$ cat src/rtl/tnoc_packet_arbiter.sv
// Packet-granular round-robin arbiter for one router output port.
// Optional stall watchdog: define TNOC_PACKET_ARBITER_WATCHDOG_EN.
module tnoc_packet_arbiter #(
  parameter int REQUESTERS      = 5,
  parameter int WATCHDOG_CYCLES = 1024
) (
  input  logic                  clk,
  input  logic                  rst,
  input  logic [REQUESTERS-1:0] i_request,
  input  logic [REQUESTERS-1:0] i_tail,
  input  logic                  i_ready,
  output logic [REQUESTERS-1:0] o_grant,
  output logic                  o_valid,
  output logic [REQUESTERS-1:0] o_ready,
`ifdef TNOC_PACKET_ARBITER_WATCHDOG_EN
  output logic                  o_stall_error,
`endif
  output logic                  o_busy
);

  localparam int PW = $clog2(REQUESTERS);
  localparam logic [PW-1:0] LAST = PW'(REQUESTERS - 1);

  typedef enum logic {
    IDLE,
    BUSY
  } state_e;

  state_e                  state_q, state_d;
  logic [REQUESTERS-1:0]   grant_q, grant_d;
  logic [PW-1:0]           ptr_q, ptr_d;

  logic                    transfer;
  logic                    tail_done;
  logic [PW-1:0]           cur_idx;
  logic [PW-1:0]           nxt_ptr;
  logic [REQUESTERS-1:0]   scan_req;
  logic [PW-1:0]           scan_start;
  logic                    win_found;
  logic [PW-1:0]           win_idx;
  logic [REQUESTERS-1:0]   win_onehot;

  assign o_grant   = grant_q;
  assign o_valid   = |(grant_q & i_request);
  assign o_ready   = grant_q & {REQUESTERS{i_ready}};
  assign o_busy    = (state_q == BUSY);
  assign transfer  = o_valid & i_ready;
  assign tail_done = transfer & |(grant_q & i_tail);

  always_comb begin
    cur_idx = '0;
    for (int i = 0; i < REQUESTERS; i++) begin
      if (grant_q[i]) cur_idx = PW'(i);
    end
  end

  assign nxt_ptr = (cur_idx == LAST) ? '0 : cur_idx + PW'(1);

  // In BUSY the scan only matters on tail_done; the finisher is masked out.
  assign scan_req   = (state_q == BUSY) ? (i_request & ~grant_q) : i_request;
  assign scan_start = (state_q == BUSY) ? nxt_ptr : ptr_q;

  always_comb begin : scan
    int j;
    win_found = 1'b0;
    win_idx   = '0;
    j         = 0;
    for (int i = 0; i < REQUESTERS; i++) begin
      j = int'(scan_start) + i;
      if (j >= REQUESTERS) j = j - REQUESTERS;
      if (!win_found && scan_req[j]) begin
        win_found = 1'b1;
        win_idx   = PW'(j);
      end
    end
  end

  assign win_onehot =
    {{(REQUESTERS-1){1'b0}}, 1'b1} << win_idx;

  always_comb begin
    state_d = state_q;
    grant_d = grant_q;
    ptr_d   = ptr_q;
    unique case (state_q)
      IDLE: begin
        if (win_found) begin
          grant_d = win_onehot;
          state_d = BUSY;
        end
      end
      BUSY: begin
        if (tail_done) begin
          ptr_d = nxt_ptr;
          if (win_found) begin
            grant_d = win_onehot;
          end else begin
            grant_d = '0;
            state_d = IDLE;
          end
        end
      end
      default: begin
        grant_d = '0;
        state_d = IDLE;
      end
    endcase
  end

  always_ff @(posedge clk) begin
    if (rst) begin
      state_q <= IDLE;
      grant_q <= '0;
      ptr_q   <= '0;
    end else begin
      state_q <= state_d;
      grant_q <= grant_d;
      ptr_q   <= ptr_d;
    end
  end

`ifdef TNOC_PACKET_ARBITER_WATCHDOG_EN
  localparam int CW = $clog2(WATCHDOG_CYCLES + 1);
  localparam logic [CW-1:0] WD_MAX = CW'(WATCHDOG_CYCLES);

  logic [CW-1:0] wd_q, wd_d;
  logic          stall_q, stall_d;

  always_comb begin
    wd_d = wd_q;
    if (state_q != BUSY || transfer) begin
      wd_d = '0;
    end else if (wd_q != WD_MAX) begin
      wd_d = wd_q + CW'(1);
    end
    stall_d = stall_q | (wd_d == WD_MAX);
  end

  always_ff @(posedge clk) begin
    if (rst) begin
      wd_q    <= '0;
      stall_q <= 1'b0;
    end else begin
      wd_q    <= wd_d;
      stall_q <= stall_d;
    end
  end

  assign o_stall_error = stall_q;
`endif

endmodule
$ cat config.mk
export PLATFORM = asap7
export DESIGN_NAME = tnoc_packet_arbiter
export DESIGN_NICKNAME = d
export VERILOG_FILES = /design/src/rtl/tnoc_packet_arbiter.sv
export SDC_FILE = /design/constraint.sdc
export NUM_CORES = 1
export LEC_CHECK = 0
export BUFFER_PORTS_ARGS = -buffer_cell BUFx3_ASAP7_75t_R
export CAP_MARGIN = 15
export CORE_MARGIN = 1.2
export CORE_UTILIZATION = 53
export CORNER = WC
export CTS_CLUSTER_DIAMETER = 40
export DETAILED_ROUTE_END_ITERATION = 10
export GPL_ROUTABILITY_DRIVEN = 0
export PLACE_DENSITY = 0.79
export SYNTH_ARGS = -nofsm -noshare
export SYNTH_HDL_FRONTEND = slang
export SYNTH_SLANG_ARGS = --single-unit
$ cat constraint.sdc
# times in ps, capacitances in fF
create_clock -name clk -period 630 [get_ports clk]
set_input_delay 31.5 -clock clk [delete_from_list [all_inputs] [get_ports clk]]
set_output_delay 31.5 -clock clk [all_outputs]
set_load 10 [all_outputs]
==> metrics.sh, run 1 <==
WORSTREG2REGSTART='o_grant[4]'
CLK_PIN_SLEW_PS=28
FINAL_COMMON_CELL='BUFx2_ASAP7_75t_R'
WORST_HOLD_PATH_TYPE='in2reg'
STATIC-LEAKAGE-POWER_nW=383
DRC_ERRORS=0
MAX-SLEW-MARGIN-REL=0.676
DETAIL_ROUTE.ITER0.VIOLATIONS=86
POST-LAYOUT-TOTAL-POWER_mW=0.234
CLKLATENCYLATEPIN_PS=58
CTS_HTREE_LEVELS=1
SETUP.WORST_PATH.START='o_grant[4]'
FINISH.NET_COUNT=271
AREA_GROWTH_PCT=24.7
POSTPLACECELLAREA_UM2=27.8
NFILLCELLS=229
NUMBER_OF_WARNINGS_ISSUED_BY_YOSYS=1
LAYOUT_COMMON_CELLS='BUFx2_ASAP7_75t_R (40), BUFx3_ASAP7_75t_R (26), AND2x2_ASAP7_75t_R (18)'
CLOCK-SKEW-FINAL_PS=3.85
VIAS_PER_CELL=8.05
FLOORPLAN.DIE.HEIGHT_UM=9.02
DRT_PASS1_ITERATIONS=7
MINIMUM_SETUP_SLACK_AMONG_REG_TO_REG_PATHS_PS=13
LARGEST_NET_DEGREE_AT_THE_START_OF_GLOBAL_ROUTING=17
POSTLAYOUTCOREUTIL=0.714
DIE_OUTLINE_AREA_UM2=81.4
SYNTH.LIB_CELLS_USED.DISTINCT=39
CRITPATHKIND='reg2reg'
CTS.PATH.MAX_BUFFERS=2
FINAL-HOLD-VIOLATION-COUNT=0
TRITONCTS='built'
MAXCAPVIOLATIONS=0
REQUIRED_PS=668
TIMING.CRITICAL_PATH.TO='o_grant[1]'
FP-ROW-COUNT=23
REGISTER_AREA_UM2=2.62
DRIVE_ABOVE_1_SHARE=0.525
WL_UM=663
TIMING.FINAL.MAX_SLEW_VIOLATIONS=0
ENDPOINT_KIND='flop'
RUN_STATUS='complete, no violations'
FIRST_GLOBAL_VIAS=2034
MIN_DELAY_PATH_DEPTH=3
CORE_REGION_AREA_UM2=40.6
SYNTH_NETS=215
SYN-CELL-AREA_UM2=23.2
WORST-PATH-MAX-FANOUT=7
CRIT-REG2REG-CAPTURE='o_grant[1]'
GRT_RESIDUAL_OVERFLOW=0
YS_ASYNC_SR_FRACTION=0
DOMINANTREGCELLSYNTH='DFFHQNx1_ASAP7_75t_R'
SYNTH_CELLS=202
WORSTMARGINPINSLEW_PS=104
DIE-WIDTH_UM=9.02
RR_WORST_DEPTH=11
CRIT_PATH_DAT_PS=655
REPORT.FINAL.SETUP_VIOL=0
DP_HPWL_UM=513
ANTENNA_CELLS=0
CP-START-KIND='flop'
LAYOUT.CELL_AREA.NON_FILLER_UM2=29.0
WORST_IR_DROP_VDD_mV=2.94
IOS=25
P_PER_AREA_nW_PER_UM2=8080
DRTANTENNAVIOLNETS=0
FIN_SETUP_TNS_PS=0
RSZ0062_AT_GRT='yes'
CTS.ROOT.BUFFER_CELL='BUFx2_ASAP7_75t_R'
IO_BUFFER_COUNT=24
FINAL_CRITICAL_PATH_SHARE_OF_THE_CLOCK_PERIOD=0.980
FMAX_MHz=1620
CTS.SINKS=9
START_UTIL=0.573
TOTAL_CLOCK_BUFFERS_CREATED_BY_CTS=3
VIAS=2440
WIRE_LENGTH_OF_THE_FIRST_GLOBAL_ROUTING_PASS_UM=962
LAYOUT_MIN_CYCLE_TIME_PS=617
GRT_USE_TOTAL=0.0931
AVGROUTEDWIREPERCELL_UM=2.19
YOSYS_REGISTER_BITS=9
MAPPED_AVG_CELL_AREA_UM2=0.115
MULTI_INPUT_AREA_UM2=18.6
SEQ_AREA_FRAC_SYNTH=0.113
## cells by family (layout without fill, tap and decap cells)
family                     Yosys count  in the layout  share of synthesized area
AOI/OAI and AO/OA                   68             70                      0.389
and+or+nand+nor                     91             91                      0.378
xor gates and xnor gates             1              1                    0.00690
buffers and inverters               32             85                      0.107
DFF                                  9              9                      0.113
adders and majority gates            1              1                    0.00565
## per-layer routing
metal	vias up	routed length, µm	part of all wire	track usage
M1	891	-	-	-
M2	1253	199	0.30	0.212
M3	260	329	0.50	0.191
M4	34	103	0.16	0.0233
M5	2	30	0.045	0.0221
M6	0	0	0	0
M7	-	0	0	0
## cells in the mapped netlist (7+ instances only)
master	number	area, µm²
OA211x2_ASAP7_75t_R	10	1.17
NOR2x1_ASAP7_75t_R	7	0.612
OA21x2_ASAP7_75t_R	10	1.02
OR3x1_ASAP7_75t_R	8	0.700
AND3x1_ASAP7_75t_R	18	1.57
AND4x1_ASAP7_75t_R	8	0.816
DFFHQNx1_ASAP7_75t_R	9	2.62
AND2x2_ASAP7_75t_R	18	1.57
NAND2x1_ASAP7_75t_R	13	1.14
AO32x1_ASAP7_75t_R	10	1.17
BUFx2_ASAP7_75t_R	9	0.656
INVx1_ASAP7_75t_R	12	0.525
AO221x1_ASAP7_75t_R	9	1.31
## timing repair
item	CTS	global route
endpoints found under the setup margin	0	5
hold buffers	1	0
endpoints found under the hold margin	2	0
gates resized for setup	0	6
setup buffers	0	5
## worst max-delay path: stages (launching register included)
cell and delay (ps):
DFFHQNx1_ASAP7_75t_R 106, NAND2x2_ASAP7_75t_R 44, OR3x2_ASAP7_75t_R 53, BUFx2_ASAP7_75t_R 38, AO221x1_ASAP7_75t_R 50, AO221x1_ASAP7_75t_R 55
AND4x1_ASAP7_75t_R 61, AND3x1_ASAP7_75t_R 42, AND3x1_ASAP7_75t_R 38, AO211x2_ASAP7_75t_R 40, OR3x1_ASAP7_75t_R 30, AO32x1_ASAP7_75t_R 37
## worst min-delay path by stage
stage	start	end
2_1_floorplan	rst	o_busy
3_3_place_gp	rst	ptr_q[1]
3_5_place_dp	rst	ptr_q[1]
4_1_cts	rst	ptr_q[1]
5_1_grt	rst	ptr_q[1]
6_report	rst	ptr_q[1]
## area by class of cell
| class | instances | share of cell area |
|---|---|---|
| timing repair buffer | 65 | 0.183 |
| inverter | 16 | 0.0287 |
| tap | 46 | 0.0463 |
| clock buffer | 4 | 0.0101 |
| multi-input combinational | 163 | 0.641 |
| sequential | 9 | 0.0905 |
## flip-flops by register name (all words and copies together), names as in the netlist
name and cells:
ptr_q 3, o_busy 1, o_grant 5
## per-stage QoR
stage,instances,setup WS [ps],hold slack [ps]
3_5_place_dp,291,2.10,64.3
2_1_floorplan,202,-56.4,61.9
6_report,303,12.7,20.6
3_3_place_gp,291,7.45,64.0
4_1_cts,296,0.958,20.7
5_1_grt,303,-1.02,20.7
## where the power goes
part	total, mW	switching, mW	internal, mW	leakage [nW]
registers	0.0222	0.00286	0.0193	24.0
clock network	0.00960	0.00461	0.00499	3.77
logic	0.203	0.110	0.0921	356
total	0.234	0.118	0.116	383
(Power assumes the default switching activity.)
==> run 2, diff against run 1 <==
--- a/config.mk
+++ b/config.mk
@@ -7,13 +7,14 @@
 export LEC_CHECK = 0
 export BUFFER_PORTS_ARGS = -buffer_cell BUFx3_ASAP7_75t_R
 export CAP_MARGIN = 15
+export CORE_ASPECT_RATIO = 0.6
 export CORE_MARGIN = 1.2
-export CORE_UTILIZATION = 53
+export CORE_UTILIZATION = 45
 export CORNER = WC
 export CTS_CLUSTER_DIAMETER = 40
 export DETAILED_ROUTE_END_ITERATION = 10
 export GPL_ROUTABILITY_DRIVEN = 0
-export PLACE_DENSITY = 0.79
+export PLACE_DENSITY = 0.69
 export SYNTH_ARGS = -nofsm -noshare
 export SYNTH_HDL_FRONTEND = slang
 export SYNTH_SLANG_ARGS = --single-unit
==> run 2 against run 1 <==
The run now ends with setup timing unresolved. Critical path depth unchanged. Largest cell class unchanged. Register-to-register slack got worse by 16 ps. Core utilization decreased by 13 points. Non-clock buffer count increased by 5. Via count about the same. Wire length increased by 7.1%. Power increased by 2.1%. Combinational power increased by 2%. Cell count decreased by 0.66%. Critical path type unchanged. Die area increased by 14%. Clock-buffer cell count unchanged.
==> metrics.sh, run 2 (synthesis gave the netlist of run 1 again) <==
WORSTMARGINPINSLEW_PS=102  # was 104 ps
GRT_RESIDUAL_OVERFLOW=0  # unchanged
MIN_DELAY_PATH_DEPTH=3  # unchanged
WORST-PATH-MAX-FANOUT=8  # was 7
POWER.SHARE.COMBINATIONAL=0.865  # was 0.864
FP-ROW-COUNT=20  # was 23
TOTAL_CLOCK_BUFFERS_CREATED_BY_CTS=3  # unchanged
START_UTIL=0.466  # was 0.573
CRITPATHKIND='reg2reg'  # unchanged
POWER_FRAC_CLOCK=0.041  # about the same
IOS=25  # unchanged
WL_UM=710  # was 663 µm
GRTUSAGEM2=0.240  # was 0.212
CTS.SINKS=9  # unchanged
WORST_IR_DROP_VDD_mV=3.95  # was 2.94 mV
GLOBAL_ROUTE.USAGE.M4=0.0347  # was 0.0233
MINIMUM_SETUP_SLACK_AMONG_REG_TO_REG_PATHS_PS=-3  # was 13 ps
LARGEST_NET_DEGREE_AT_THE_START_OF_GLOBAL_ROUTING=15  # was 17
WORSTREG2REGSTART='o_grant[4]'  # unchanged
CRIT_PATH_DAT_PS=669  # was 655 ps
FLOORPLAN.DIE.HEIGHT_UM=7.97  # was 9.02 µm
FINAL_COMMON_CELL='BUFx2_ASAP7_75t_R'  # unchanged
FMAX_MHz=1580  # was 1620 MHz
WIRE_LENGTH_OF_THE_FIRST_GLOBAL_ROUTING_PASS_MM=1.02  # was 962 µm
TRITONCTS='built'  # unchanged
DETAIL_ROUTE.ITER0.VIOLATIONS=65  # was 86
FIRST_GLOBAL_VIAS=2023  # was 2034
AVGROUTEDWIREPERCELL_UM=2.36  # was 2.19 µm
LAYOUT_COMMON_CELLS='BUFx2_ASAP7_75t_R (39), BUFx3_ASAP7_75t_R (31), AND2x2_ASAP7_75t_R (18)'  # was BUFx2_ASAP7_75t_R (40), BUFx3_ASAP7_75t_R (26), AND2x2_ASAP7_75t_R (18)
P_PER_AREA_nW_PER_UM2=8170  # was 8080 nW/µm²
POWER.SHARE.SEQUENTIAL=0.094  # was 0.095
FAILED_CHECKS='setup timing'
FINAL-INSTANCE-COUNT-EXCL-FILL=301  # was 303
CLK_PIN_SLEW_PS=29  # was 28 ps
DRTANTENNAVIOLNETS=0  # unchanged
TIMING.FINAL.MAX_SLEW_VIOLATIONS=0  # unchanged
CTS.ROOT.BUFFER_CELL='BUFx2_ASAP7_75t_R'  # unchanged
NFILLCELLS=275  # was 229
MAX-SLEW-MARGIN-REL=0.681  # was 0.676
CTS_HTREE_LEVELS=1  # unchanged
CLOCK-SKEW-FINAL_PS=3.83  # was 3.85 ps
FINAL_CRITICAL_PATH_SHARE_OF_THE_CLOCK_PERIOD=1.01  # was 0.980
DRIVE_ABOVE_1_SHARE=0.544  # was 0.525
GLOBALROUTEM3UTIL=0.139  # was 0.191
BUSIEST_LAYER='M2'  # unchanged
TIMING.HOLD.WORST.START='rst'  # unchanged
DIE-WIDTH_UM=11.7  # was 9.02 µm
REQUIRED_PS=665  # was 668 ps
AREA_GROWTH_PCT=26.1  # was 24.7%
SETUP_WS_PS=-3.45  # was 12.7 ps
RSZ0062_AT_GRT='yes'  # unchanged
MAXCAPVIOLATIONS=0  # unchanged
DRT_PASS1_ITERATIONS=4  # was 7
VIAS=2441  # was 2440
VIAS_PER_CELL=8.11  # was 8.05
RUN_STATUS='complete, but fails checks'  # was complete, no violations
POWER.SHARE.SWITCHING=0.498  # was 0.502
CP-START-KIND='flop'  # unchanged
POSTPLACECELLAREA_UM2=27.5  # was 27.8 µm²
FIN_SETUP_TNS_PS=-3.45  # was 0 ps
CLKLATENCYLATEPIN_PS=59  # was 58 ps
CORE_REGION_AREA_UM2=49.9  # was 40.6 µm²
SETUP.WORST_PATH.START='o_grant[4]'  # unchanged
POWER.SWITCHING_mW=0.119  # was 0.118 mW
REPORT.FINAL.SETUP_VIOL=1  # was 0
FINISH.NET_COUNT=275  # was 271
DP_HPWL_UM=546  # was 513 µm
FINAL-HOLD-VIOLATION-COUNT=0  # unchanged
LAYOUT_MIN_CYCLE_TIME_PS=633  # was 617 ps
STATIC-LEAKAGE-POWER_nW=395  # was 383 nW
LARGEST_REGISTER_FFS=5  # unchanged
PLACE_INST=284  # was 291
ENDPOINT_KIND='flop'  # unchanged
DRC_ERRORS=0  # unchanged
LAYOUT.CELL_AREA.NON_FILLER_UM2=29.3  # was 29.0 µm²
DIE_OUTLINE_AREA_UM2=93.0  # was 81.4 µm²
CTS.PATH.MAX_BUFFERS=2  # unchanged
IO_BUFFER_COUNT=24  # unchanged
WORST_HOLD_PATH_TYPE='in2reg'  # unchanged
GRT_USE_TOTAL=0.0882  # was 0.0931
INTERNAL_POWER_mW=0.120  # was 0.116 mW
POSTLAYOUTCOREUTIL=0.588  # was 0.714
RR_WORST_DEPTH=11  # unchanged
ANTENNA_CELLS=0  # unchanged
run 2: per-layer routing:
layer  wire [µm]  up-vias
M1             -      896
M2           280     1279
M3           285      239
M4           121       27
M5            22        0
M6             0        0
M7             0        -
run 2: what timing repair did:
action                     CTS  global route
gates cloned                 0             2
setup endpoints to repair    3             4
setup buffers                0            10
hold buffers                 1             0
pin swaps                    0            17
hold endpoints to repair     1             0
resized for setup            2            14
run 2: final timing paths:
path	end
worst min register to register	ptr_q[1]
worst max-delay path	o_grant[3]
worst min-delay path	ptr_q[1]
worst max register to register	o_grant[3]
run 2: final cells by class:
| type | count | area [µm²] | share of cell area |
|---|---|---|---|
| clock buffer | 4 | 0.292 | 0.00995 |
| timing repair buffer | 70 | 5.85 | 0.200 |
| sequential | 9 | 2.62 | 0.0896 |
| tap | 40 | 1.17 | 0.0398 |
| multi-input combinational | 162 | 18.5 | 0.633 |
| inverter | 16 | 0.831 | 0.0284 |
run 2: worst max-delay path, stage by stage, from the launching register on:
cell and delay [ps]:
DFFHQNx1_ASAP7_75t_R 113, NAND2x2_ASAP7_75t_R 42, AO211x2_ASAP7_75t_R 61, BUFx2_ASAP7_75t_R 41
AND3x1_ASAP7_75t_R 36, OA21x2_ASAP7_75t_R 36, OA211x2_ASAP7_75t_R 44, OA21x2_ASAP7_75t_R 47
AND4x1_ASAP7_75t_R 56, OA21x2_ASAP7_75t_R 45, AND2x2_ASAP7_75t_R 37, AO32x1_ASAP7_75t_R 47
run 2: power groups by stage:
stage / Clock (mW) / Sequential, mW / Combinational [mW]
global placement: 0 / 0.0228 / 0.193
finish: 0.00990 / 0.0225 / 0.207
floorplan: 0 / 0.0242 / 0.156
CTS: 0.00994 / 0.0224 / 0.193
global route: 0.0106 / 0.0227 / 0.214
detailed placement: 0 / 0.0228 / 0.192
run 2: stage by stage:
stage	hold WS, ps	setup WS (ps)	power [mW]
2_1_floorplan	61.9	-56.4	0.181
3_3_place_gp	64.4	-13.7	0.215
3_5_place_dp	65.0	-11.9	0.215
4_1_cts	20.5	0.411	0.226
5_1_grt	21.1	-9.14	0.247
6_report	20.9	-3.45	0.239
